## src/rtl/seven_segment_scanner.sv

```systemverilog
// seven_segment_scanner: time-multiplexed driver for a 4-digit common-anode
// seven-segment display. A prescaler divides each digit slot into CLK_DIV
// cycles. The first BLANK_CYCLES cycles of every slot keep all anodes dark.
// The displayed value is snapshotted once per frame, so digits never tear.
//
// Optional feature: define LEADING_ZERO_BLANK_EN to suppress leading zero
// digits 3..1. Digit 0 is always shown. Decimal points stay driven.
//
// Handshake: none. value/dp_in are sampled, not handshaked. enable=0 freezes
// scanning and darkens the display. All outputs are registered and lag the
// internal pcnt/didx by one cycle.
module seven_segment_scanner #(
   parameter int CLK_DIV      = 100000,
   parameter int BLANK_CYCLES = 16
) (
   input  logic        clk,
   input  logic        rst_n,
   input  logic        enable,
   input  logic [15:0] value,
   input  logic [3:0]  dp_in,
   output logic [6:0]  seg,
   output logic        dp,
   output logic [3:0]  an,
   output logic        frame_done
);

   localparam int PW = $clog2(CLK_DIV);
   localparam logic [PW-1:0] PCNT_LAST  = PW'(CLK_DIV - 1);
   localparam logic [PW-1:0] PCNT_BLANK = PW'(BLANK_CYCLES);

`ifdef LEADING_ZERO_BLANK_EN
   localparam bit LZ_BLANK = 1'b1;
`else
   localparam bit LZ_BLANK = 1'b0;
`endif

   logic [PW-1:0] pcnt_q, pcnt_d;
   logic [1:0]    didx_q, didx_d;
   logic [15:0]   snap_val_q, snap_val_d;
   logic [3:0]    snap_dp_q, snap_dp_d;
   logic          first_q, first_d;
   logic [6:0]    seg_q, seg_d;
   logic          dp_q, dp_d;
   logic [3:0]    an_q, an_d;
   logic          frame_done_q, frame_done_d;

   // Combinational helpers for the current slot.
   logic          tc;
   logic [15:0]   cur_val;
   logic [3:0]    cur_dp;
   logic [3:0]    nib;
   logic          suppress;

   // Active-low {g,f,e,d,c,b,a} pattern for one hex nibble.
   function automatic logic [6:0] hex_to_seg(input logic [3:0] h);
      logic [6:0] s;
      case (h)
         4'h0:    s = 7'b1000000;
         4'h1:    s = 7'b1111001;
         4'h2:    s = 7'b0100100;
         4'h3:    s = 7'b0110000;
         4'h4:    s = 7'b0011001;
         4'h5:    s = 7'b0010010;
         4'h6:    s = 7'b0000010;
         4'h7:    s = 7'b1111000;
         4'h8:    s = 7'b0000000;
         4'h9:    s = 7'b0010000;
         4'hA:    s = 7'b0001000;
         4'hB:    s = 7'b0000011;
         4'hC:    s = 7'b1000110;
         4'hD:    s = 7'b0100001;
         4'hE:    s = 7'b0000110;
         default: s = 7'b0001110;
      endcase
      return s;
   endfunction

   // Select the current digit and decide whether it is a suppressed leading zero.
   always_comb begin
      tc = (pcnt_q == PCNT_LAST);
      // On the first enabled cycle after reset the fresh snapshot is already
      // the one being displayed.
      cur_val = first_q ? value : snap_val_q;
      cur_dp  = first_q ? dp_in : snap_dp_q;
      nib      = 4'h0;
      suppress = 1'b0;
      case (didx_q)
         2'd0: begin
            nib      = cur_val[3:0];
            suppress = 1'b0;
         end
         2'd1: begin
            nib      = cur_val[7:4];
            suppress = LZ_BLANK && (cur_val[15:4] == 12'h000);
         end
         2'd2: begin
            nib      = cur_val[11:8];
            suppress = LZ_BLANK && (cur_val[15:8] == 8'h00);
         end
         default: begin
            nib      = cur_val[15:12];
            suppress = LZ_BLANK && (cur_val[15:12] == 4'h0);
         end
      endcase
   end

   // Next-state for the counters, the snapshot and the registered pin drivers.
   always_comb begin
      pcnt_d       = pcnt_q;
      didx_d       = didx_q;
      snap_val_d   = snap_val_q;
      snap_dp_d    = snap_dp_q;
      first_d      = first_q;
      an_d         = 4'b1111;
      seg_d        = 7'b1111111;
      dp_d         = 1'b1;
      frame_done_d = 1'b0;
      if (enable) begin
         first_d    = 1'b0;
         snap_val_d = cur_val;
         snap_dp_d  = cur_dp;
         if (tc) begin
            pcnt_d = '0;
            didx_d = didx_q + 2'd1;
            if (didx_q == 2'd3) begin
               snap_val_d   = value;
               snap_dp_d    = dp_in;
               frame_done_d = 1'b1;
            end
         end else begin
            pcnt_d = pcnt_q + 1'b1;
         end
         if ((pcnt_q < PCNT_BLANK) || suppress) begin
            an_d = 4'b1111;
         end else begin
            an_d = ~(4'b0001 << didx_q);
         end
         seg_d = suppress ? 7'b1111111 : hex_to_seg(nib);
         dp_d  = ~cur_dp[didx_q];
      end
   end

   // State and output registers, asynchronously cleared.
   always_ff @(posedge clk or negedge rst_n) begin
      if (!rst_n) begin
         pcnt_q       <= '0;
         didx_q       <= 2'd0;
         snap_val_q   <= 16'h0000;
         snap_dp_q    <= 4'h0;
         first_q      <= 1'b1;
         seg_q        <= 7'b1111111;
         dp_q         <= 1'b1;
         an_q         <= 4'b1111;
         frame_done_q <= 1'b0;
      end else begin
         pcnt_q       <= pcnt_d;
         didx_q       <= didx_d;
         snap_val_q   <= snap_val_d;
         snap_dp_q    <= snap_dp_d;
         first_q      <= first_d;
         seg_q        <= seg_d;
         dp_q         <= dp_d;
         an_q         <= an_d;
         frame_done_q <= frame_done_d;
      end
   end

   assign seg        = seg_q;
   assign dp         = dp_q;
   assign an         = an_q;
   assign frame_done = frame_done_q;

endmodule

```

## config.mk

```make
export PLATFORM = ihp-sg13g2
export DESIGN_NAME = seven_segment_scanner
export DESIGN_NICKNAME = d
export VERILOG_FILES = /design/src/rtl/seven_segment_scanner.sv
export SDC_FILE = /design/constraint.sdc
export NUM_CORES = 1
export LEC_CHECK = 0
export ABC_AREA = 1
export BUFFER_PORTS_ARGS = -buffer_cell sg13g2_buf_4
export CORE_MARGIN = 30
export CORE_UTILIZATION = 53
export CTS_CLUSTER_DIAMETER = 50
export DETAILED_ROUTE_END_ITERATION = 7
export PLACE_DENSITY = 0.85
export SLEW_MARGIN = 10
export SYNTH_ARGS = -nofsm -noshare
export SYNTH_HDL_FRONTEND = slang
export SYNTH_SLANG_ARGS = --single-unit
```

## constraint.sdc

```tcl
create_clock -name clk -period 1.25 [get_ports clk]
set_clock_uncertainty 0.2 [all_clocks]
set_input_delay 0.25 -clock clk [delete_from_list [all_inputs] [get_ports clk]]
set_output_delay 0.25 -clock clk [all_outputs]
set_load 0.01 [all_outputs]
```

==> reports/metrics.csv, run 1 <==
stage,metric,value,unit
global_route,vias in the first global route,3039,
layout,"commonest cells after routing, fill and taps aside","buf_1 (109), nand2_1 (80), inv_1 (50), buf_4 (48), dfrbpq_1 (47)",
drt,Wirelength per Cell,24.8,um
pwr,Switching Power,1050,uW
die,Die Width,163,um
layout,fill count,393,
drt,vias per cell,6.04,
timing,Min Hold Slack,0.0521,ns
pwr,Max VDD drop,5240,uV
worst_setup_path,Crit. End Element,register,
logic_synthesis,Ys Warns,1,
layout,footprint of the multi-input gates,0.00272,mm^2
layout,fin nets,606,
die,# Taps,0,
logic_synthesis,synth unique cells,28,
clocking,Worst-path clk slew,0.05,ns
timing,minimum clock period,1.52,ns
layout,# diodes,0,
clocking,Max Root-Sink Buffers,2,
die,DIE AREA,0.0266,mm^2
pwr,P_leak,0.241,uW
logic_synthesis,Syn Nets,430,
run,max cap viols,0,
clocking,clock tree root buffer cell,buf_4,
placement,"worst slack, placed",-0.200,ns
logic_synthesis,cell count after synthesis,407,
pwr,Clk pwr share,15.5,%
drt,DR vias,3544,
placement,HPWL Detailed,8980,um
timing,final setup margin,-0.267,ns
clocking,clock sink count,53,
placement,GPL Wtd Cong,0.488,
drt,Final ANT Viol Nets,0,
worst_setup_path,critical path data required time,1.18,ns
clocking,htree depth,3,
timing,RSZ-0062 raised after global routing,true,
clocking,CTS buffer count,9,
drt,routed wire length,14500,um
worst_setup_path,Worst setup SP type,register,
pwr,Reg power frac,62.0,%
worst_setup_path,CP arrival,1.44,ns
timing,Setup-failing EPs final,40,
timing,Max-slew headroom,89.7,%
clocking,Worst-Skew Late Latency,0.24,ns
pwr,Sw Ratio,23.6,%
timing,fmax,659,MHz
timing,endpoints failing hold,0,
drt,DR iter-0 viols,345,
layout,"Cell Count, Final, Fillers Out",587,
worst_hold_path,Hold Path Class,in -> reg,
timing,Tcrit/Tclk final,121,%
status,status,finished with violations,
worst_setup_path,critical path type,reg -> reg,
worst_hold_path,worst hold path startpoint,dp_in[1],
global_route,initial antenna violation count,0,
die,die extent in y,163,um
timing,setup TNS,-6.95,ns
layout,"most common cell after layout, fill and taps aside",buf_1,
logic_synthesis,Avg Inst Size Synth,13.8,um^2
worst_setup_path,Setup crit start,first_q$_DFFE_PN1P_,
pwr,internal power,3400,uW
status,violated checks,setup timing,
die,Core Region,0.0105,mm^2
layout,share of layout cells above drive strength 1,28.6,%
clocking,CTS tree,built,
pwr,Pwr Density,567,mW/mm^2
worst_setup_path,worst reg2reg startpoint,first_q$_DFFE_PN1P_,
die,row count,27,
placement,placed cells,537,
global_route,pin count of the biggest net entering global routing,9,
global_route,Overflow after GRT,0,
die,io pins,36,
timing,worst slew pin tran,0.259,ns
timing,max-fanout violation count,0,
layout,area delta synth->final,39.3,%
layout,post-layout util,74.9,%
pwr,combinational share of power,22.5,%
layout,storage element area,0.00261,mm^2
logic_synthesis,synthesized area,0.00563,mm^2
drt,drt first pass iters,5,
logic_synthesis,"flops & latches, synth",53,
global_route,first-pass GRT wire length,19200,um
drt,drt drc,0,
worst_setup_path,CP Max Fanout,7,
die,Initial Util,53.7,%
global_route,Total GRT Usage,6.28,%
timing,fin. max-slew vios,0,
logic_synthesis,register area share after synthesis,46.1,%
placement,port bufs,35,
[final timing paths]
path / endpoint / slack [ns] / depth (start not counted)
max in group asynchronous: snap_val_q[15]$_DFFE_PN0P_ / 0.11 / 4
worst max-delay path: seg[5]$_DFF_PN1_ / -0.27 / 11
worst max register to register: seg[5]$_DFF_PN1_ / -0.27 / 11
worst min-delay path: snap_dp_q[1]$_DFFE_PN0P_ / 0.05 / 4
worst min register to register: snap_dp_q[0]$_DFFE_PN0P_ / 0.11 / 2
min in group asynchronous: pcnt_q[2]$_DFFE_PN0P_ / 0.40 / 2
[synthesized netlist by cell type]
cell type  number  area, um^2
buf_8           2        47.2
nand3_1        18         163
nor2_1         36         261
a21oi_1        23         209
a21o_1          1        12.7
and2_1          1        9.07
buf_16          3         136
o21ai_1        24         218
nor2_2          4        43.5
a22oi_1         1        10.8
and3_1          1        12.7
nand2_1       109         791
nand2b_1       26         236
inv_2           3        21.8
nand2_2         5        54.4
nor3_1          8        72.6
nor4_1          3        32.7
dfrbpq_1       53        2600
xor2_1          2        29.0
xnor2_1         9         131
buf_4           4        58.1
nor2b_1         6        54.4
nor3_2          3        49.0
inv_8           1        18.1
inv_1          52         283
buf_2           1        9.07
buf_1           4        29.0
nand4_1         4        43.5
[power by group through the flow]
stage,registers [uW],clock network (uW),logic (uW)
final,2760,692,999
after global routing,2770,762,1080
after CTS,2740,684,878
after detailed placement,2760,0,796
after global placement,2750,0,757
after floorplan,2750,0,441
[through the flow]
stage | instance area (um^2) | power (uW)
after detailed placement | 6990 | 3560
after global routing | 7850 | 4620
after CTS | 7480 | 4310
final | 7850 | 4450
after global placement | 6990 | 3510
after floorplan | 5790 | 3190
[routing by layer]
layer,wire length [um],share of wire (%),track usage [%]
Metal2,7940,55,18.1
Metal3,5170,36,8.14
Metal4,1420,9.8,0.0511
Metal5,22,0.15,0
[critical path: stages (launching register included)]
cell and delay [ns]:
dfrbpq_2 0.24, buf_8 0.11, buf_16 0.08, nand2_2 0.03
o21ai_1 0.08, nand2b_1 0.07, nand2_1 0.07, nor2_2 0.16
nand2_2 0.10, buf_2 0.10, o21ai_1 0.11, nor2_1 0.06
[state kept, by name (all words and copies together) (netlist names)]
signal and cells:
first_q 1, didx_q 2, dp 1, snap_dp_q 4, snap_val_q 16, frame_done 1
seg 7, pcnt_q 17, an 4
[kinds of logic after synthesis]
family | count (synthesis) | share of synthesized area [%]
buffers and inverters | 70 | 10.7
DFF | 53 | 46.1
and+or+nand+nor | 224 | 32.4
xor gates and xnor gates | 11 | 2.84
AOI/OAI and AO/OA | 49 | 7.99
[timing repair]
action | 4_1_cts | 5_1_grt
endpoints found under the setup margin | 39 | 46
pin swaps | 28 | 33
gates resized for setup | 32 | 37
hold endpoints to repair | 0 | 4
setup buffers | 18 | 34
hold buffers | 0 | 1
[area by class of cell]
class	instances	share of cell area, %
multi-input combinational	284	34.7
sequential	53	33.2
timing repair buffer	179	25.3
inverter	56	4.62
clock buffer	12	1.94
clock inverter	3	0.208
(Power assumes the default switching activity.)
==> run 2, diff against run 1 <==
Settings changed: CAP_MARGIN set to 20, CORE_MARGIN 30 to 20, SLEW_MARGIN 10 to unset.
==> reports/metrics.csv, run 2 (synthesis results as in run 1) <==
stage,metric,value,unit
clocking,Worst-Skew Late Latency,0.25,ns
timing,RSZ-0062 raised after global routing,true,
placement,HPWL Detailed,8920,um
clocking,clock tree root buffer cell,buf_4,
drt,vias per cell,6.33,
status,status,finished with violations,
clocking,Worst-path clk slew,0.05,ns
drt,Final ANT Viol Nets,0,
drt,DR iter-0 viols,401,
timing,Tcrit/Tclk final,129,%
timing,worst slew pin tran,0.240,ns
worst_setup_path,Crit. End Element,register,
pwr,combinational share of power,24.2,%
drt,routed wire length,15400,um
worst_hold_path,Hold Path Class,in -> reg,
worst_setup_path,CP Max Fanout,7,
timing,fmax,622,MHz
worst_setup_path,Worst R2R End,seg[5]$_DFF_PN1_,
layout,share of layout cells above drive strength 1,30.1,%
global_route,first-pass GRT wire length,20400,um
pwr,Reg power frac,60.3,%
clocking,clock sink count,53,
status,violated checks,setup timing,
timing,Setup-failing EPs final,43,
worst_setup_path,critical path data required time,1.18,ns
drt,drt first pass iters,4,
pwr,internal power,3470,uW
timing,minimum clock period,1.61,ns
placement,area post-placement,0.00699,mm^2
drt,DR vias,3758,
pwr,Sw Ratio,23.9,%
layout,# diodes,0,
layout,"most common cell after layout, fill and taps aside",buf_1,
drt,Wirelength per Cell,25.9,um
pwr,Clk pwr share,15.4,%
drt,Top Metal Used,Metal5,
timing,max-fanout violation count,0,
die,Initial Util,55.8,%
pwr,Max VDD drop,5050,uV
pwr,P_leak,0.213,uW
worst_hold_path,worst hold path startpoint,value[12],
clocking,Max Root-Sink Buffers,2,
layout,"commonest cells after routing, fill and taps aside","buf_1 (113), nand2_1 (77), inv_1 (47), buf_4 (47), dfrbpq_1 (46)",
layout,fin nets,612,
die,Core Region,0.0101,mm^2
die,io pins,36,
clocking,htree depth,3,
layout,fin area,0.00801,mm^2
layout,"Cell Count, Final, Fillers Out",594,
worst_setup_path,Setup crit start,first_q$_DFFE_PN1P_,
timing,fin. max-slew vios,0,
layout,footprint of the multi-input gates,0.00273,mm^2
layout,area delta synth->final,42.3,%
clocking,CTS tree,built,
die,die extent in y,143,um
timing,final setup margin,-0.358,ns
global_route,vias in the first global route,3246,
die,# Taps,0,
pwr,Switching Power,1090,uW
layout,storage element area,0.00261,mm^2
timing,Max-slew headroom,90.4,%
clocking,CTS buffer count,9,
timing,setup TNS,-8.42,ns
worst_setup_path,worst reg2reg startpoint,first_q$_DFFE_PN1P_,
worst_hold_path,worst hold path depth,4,
placement,placed cells,538,
worst_setup_path,worst r2r path cells,11,
drt,DR WL Metal3,5700,um
placement,port bufs,35,
drt,Metal4 WL post-DR,2080,um
die,DIE AREA,0.0205,mm^2
drt,wl on Metal2,7530,um
global_route,initial antenna violation count,0,
worst_setup_path,critical path type,reg -> reg,
timing,endpoints failing hold,0,
worst_setup_path,Worst setup SP type,register,
drt,drt drc,0,
global_route,Overflow after GRT,0,
global_route,pin count of the biggest net entering global routing,9,
worst_setup_path,reg2reg setup slack,-0.36,ns
pwr,Pwr Density,569,mW/mm^2
worst_setup_path,CP arrival,1.53,ns
die,row count,26,
layout,Biggest register,pcnt_q,
run,max cap viols,0,
die,Die Width,143,um
worst_hold_path,Hold EP,snap_val_q[12]$_DFFE_PN0P_,
placement,GPL Wtd Cong,0.475,
layout,fill count,348,
layout,Largest register FFs,17,
global_route,Total GRT Usage,8.87,%
-- run 2: cell count changes in the layout (fill, tap and decap cells not counted), moves of 2 or more --
| cell | delta |
|---|---|
| buf_1 | +4 |
| buf_16 | +4 |
| buf_2 | +3 |
| buf_8 | -3 |
| inv_1 | -3 |
| inv_2 | +3 |
| nand2_1 | -3 |
| nand2_2 | +3 |
| nor3_1 | +3 |
| nor3_2 | -3 |
| a21oi_1 | -2 |
| a21oi_2 | +2 |
| nor2_1 | -2 |
| nor2_2 | +2 |
-- run 2: repair_timing --
| action | in CTS | in global routing |
|---|---|---|
| hold endpoints to repair | 0 | 1 |
| setup buffers | 25 | 21 |
| resized for setup | 42 | 51 |
| pin swaps | 20 | 30 |
| hold buffers | 0 | 1 |
| setup endpoints to repair | 40 | 44 |
-- run 2: power by group through the flow --
stage	Combinational [uW]	Sequential [uW]	Clock, uW
after floorplan	441	2750	0
after global placement	794	2750	0
after detailed placement	837	2760	0
after CTS	940	2740	706
after global routing	1180	2760	791
final	1110	2750	703
-- run 2: per-layer routing --
layer / track usage (%) / up-vias
Metal5: 0 / -
Metal4: 0.648 / 9
Metal3: 11.7 / 332
Metal2: 24.9 / 1738
Metal1: - / 1679
-- run 2: through the flow --
step	power, uW	setup WS, ns	hold slack (ns)	utilization, %
3_5_place_dp	3600	-0.214	0.0870	69.2
3_3_place_gp	3540	-0.122	0.0815	69.2
4_1_cts	4380	-0.183	0.00634	75.0
5_1_grt	4740	-0.423	0.0221	79.4
2_1_floorplan	3190	-0.0414	0.0605	-
6_report	4560	-0.358	0.0463	79.4
-- run 2: critical path, cell delays in order (launching register included) --
cell      delay [ns]
dfrbpq_2        0.24
buf_8           0.10
buf_1           0.08
nand2_1         0.05
o21ai_1         0.09
nand2_1         0.06
nand2_1         0.09
nor2_2          0.20
nand2_2         0.13
buf_1           0.09
o21ai_1         0.09
nor2_1          0.06
-- run 2: how the worst max path moves through the flow --
| stage | depth (start not counted) | slack [ns] | end |
|---|---|---|---|
| after floorplan | 11 | -0.04 | seg[2]$_DFF_PN1_ |
| after global placement | 8 | -0.12 | pcnt_q[16]$_DFFE_PN0P_ |
| after detailed placement | 11 | -0.21 | seg[1]$_DFF_PN1_ |
| after CTS | 11 | -0.18 | seg[1]$_DFF_PN1_ |
| after global routing | 12 | -0.42 | seg[0]$_DFF_PN1_ |
| final | 11 | -0.36 | seg[5]$_DFF_PN1_ |
-- run 2: layout make-up --
type	instances	share of cell area (%)
clock buffers	13	1.99
clock inverters	3	0.204
multi-input cells	284	34.1
flip-flops and latches	53	32.6
inverters	56	4.60
repair buffers	185	26.6
==> run 3, diff against run 2 <==
Settings changed: CORE_UTILIZATION 53 to 50, PLACE_DENSITY 0.85 to 0.81.
==> reports/metrics.csv, run 3 (synthesis results as in run 1) <==
stage,metric,value,unit
worst_setup_path,Crit. End Element,register,
worst_setup_path,CP cell instances,buf_1 -> o21ai_1 -> nand2_1 -> nand2_1 -> nor2_2 -> nor2_2 -> buf_1 -> nand3_1 -> nand2_1 -> a21oi_1,
worst_setup_path,Setup crit start,first_q$_DFFE_PN1P_,
layout,fin nets,600,
clocking,htree depth,3,
placement,port bufs,35,
drt,Final ANT Viol Nets,0,
drt,Wirelength per Cell,22.7,um
layout,Biggest register,pcnt_q,
worst_setup_path,CP Max Fanout,7,
status,violated checks,setup timing,
layout,"most common cell after layout, fill and taps aside",buf_1,
global_route,vias in the first global route,3161,
worst_setup_path,CP max-delay cell,dfrbpq_2,
timing,fmax,629,MHz
worst_setup_path,Worst setup SP type,register,
global_route,first-pass GRT wire length,19800,um
worst_setup_path,worst r2r path cells,10,
global_route,initial antenna violation count,0,
timing,setup TNS,-6.24,ns
clocking,clock tree root buffer cell,buf_4,
global_route,Total GRT Usage,7.99,%
drt,routed wire length,13200,um
placement,GPL Wtd Cong,0.471,
timing,endpoints failing hold,0,
clocking,clock sink count,53,
layout,Largest register FFs,17,
clocking,Worst-Skew Late Latency,0.24,ns
die,Core Region,0.0108,mm^2
worst_setup_path,crit-path max cell delay,0.26,ns
worst_hold_path,Hold Path Class,in -> reg,
die,# Taps,0,
placement,area post-placement,0.00705,mm^2
clocking,CTS tree,built,
clocking,Worst-path clk slew,0.05,ns
die,die extent in y,146,um
die,row count,27,
timing,final setup margin,-0.340,ns
drt,vias per cell,5.76,
drt,drt drc,0,
worst_setup_path,CP arrival,1.51,ns
pwr,P_leak,0.249,uW
layout,fin area,0.00799,mm^2
worst_setup_path,CP bufs+invs,2,
worst_setup_path,cell mode on critical path,nand2_1,
placement,HPWL Detailed,8770,um
global_route,Overflow after GRT,0,
layout,"commonest cells after routing, fill and taps aside","buf_1 (97), nand2_1 (77), buf_4 (47), inv_1 (46), dfrbpq_1 (43)",
layout,# diodes,0,
layout,share of layout cells above drive strength 1,32.7,%
die,Initial Util,52.3,%
worst_setup_path,Worst R2R End,seg[3]$_DFF_PN1_,
layout,area delta synth->final,41.9,%
drt,DR vias,3348,
worst_setup_path,reg2reg setup slack,-0.34,ns
timing,Tcrit/Tclk final,127,%
run,max cap viols,0,
timing,RSZ-0062 raised after global routing,true,
die,DIE AREA,0.0214,mm^2
worst_setup_path,critical path type,reg -> reg,
timing,minimum clock period,1.59,ns
timing,fin. max-slew vios,0,
worst_setup_path,Stages on worst setup path,10,
pwr,Max VDD drop,5310,uV
worst_setup_path,end point of the critical path,seg[3]$_DFF_PN1_,
status,status,finished with violations,
worst_setup_path,critical path data required time,1.17,ns
die,io pins,36,
worst_setup_path,"Largest delay share family, worst path",simple AND/OR/NAND/NOR gates,
worst_setup_path,worst reg2reg startpoint,first_q$_DFFE_PN1P_,
drt,DR iter-0 viols,276,
pwr,Pwr Density,556,mW/mm^2
timing,worst slew pin tran,0.227,ns
die,Die Width,146,um
timing,max-fanout violation count,0,
clocking,Max Root-Sink Buffers,2,
drt,drt first pass iters,4,
timing,Max-slew headroom,91.0,%
clocking,CTS buffer count,9,
global_route,pin count of the biggest net entering global routing,9,
timing,Setup-failing EPs final,39,
[run 3: cell types whose count changed in the layout (fill, tap and decap cells not counted), sizes merged]
cell	delta
buf	-13
[run 3: how the worst min path moves through the flow]
stage / from / end / cells past startpoint
6_report: value[4] / snap_val_q[4]$_DFFE_PN0P_ / 4
5_1_grt: dp_in[1] / snap_dp_q[1]$_DFFE_PN0P_ / 4
4_1_cts: rst_n / seg[3]$_DFF_PN1_ / 1
3_5_place_dp: snap_val_q[9]$_DFFE_PN0P_ / snap_val_q[9]$_DFFE_PN0P_ / 2
3_3_place_gp: snap_val_q[8]$_DFFE_PN0P_ / snap_val_q[8]$_DFFE_PN0P_ / 2
2_1_floorplan: pcnt_q[11]$_DFFE_PN0P_ / pcnt_q[11]$_DFFE_PN0P_ / 1
[run 3: worst register-to-register path: cells and delay by family, from the launching register on]
| family | cells | stage delay, ns |
|---|---|---|
| AND/OR/NAND/NOR | 6 | 0.60 |
| buffers and inverters | 2 | 0.22 |
| AO/OA/AOI/OAI | 2 | 0.20 |
| flip-flops | 1 | 0.26 |
[run 3: what timing repair did]
item / in CTS / in global routing
resized for setup: 46 / 50
hold buffers: 0 / 1
setup buffers: 20 / 13
hold endpoints to repair: 0 / 4
pin swaps: 35 / 31
setup endpoints to repair: 37 / 43
[run 3: power breakdown]
part           total (uW)  switching (uW)  internal (uW)
Combinational        1010             515            491
Clock                 691             391            300
Sequential           2740             101           2640
[run 3: routing by layer]
layer,GRT usage [%],vias up,share of wire (%),routed length [um]
Metal5,0,-,0,0
Metal4,0.345,0,7.1,938
Metal1,-,1658,-,-
Metal2,22.6,1532,57,7510
Metal3,10.6,158,36,4720
[run 3: through the flow]
stage	power (uW)	setup WS [ns]	instances	hold WS, ns	utilization (%)
final	4440	-0.340	581	0.0465	74.1
after global routing	4620	-0.436	581	0.0341	74.1
after CTS	4330	-0.176	571	0.00425	71.4
after detailed placement	3560	-0.197	538	0.0882	65.4
after global placement	3520	-0.136	538	0.0824	65.4
after floorplan	3190	-0.0414	407	0.0605	-
[run 3: layout make-up]
cell class                      instances  area [um^2]
Inverter                               56          370
Fill cell                             450         2790
Timing Repair Buffer                  173         2090
Clock inverter                          3         16.3
Multi-Input combinational cell        284         2750
Clock buffer                           12          152
Sequential cell                        53         2610
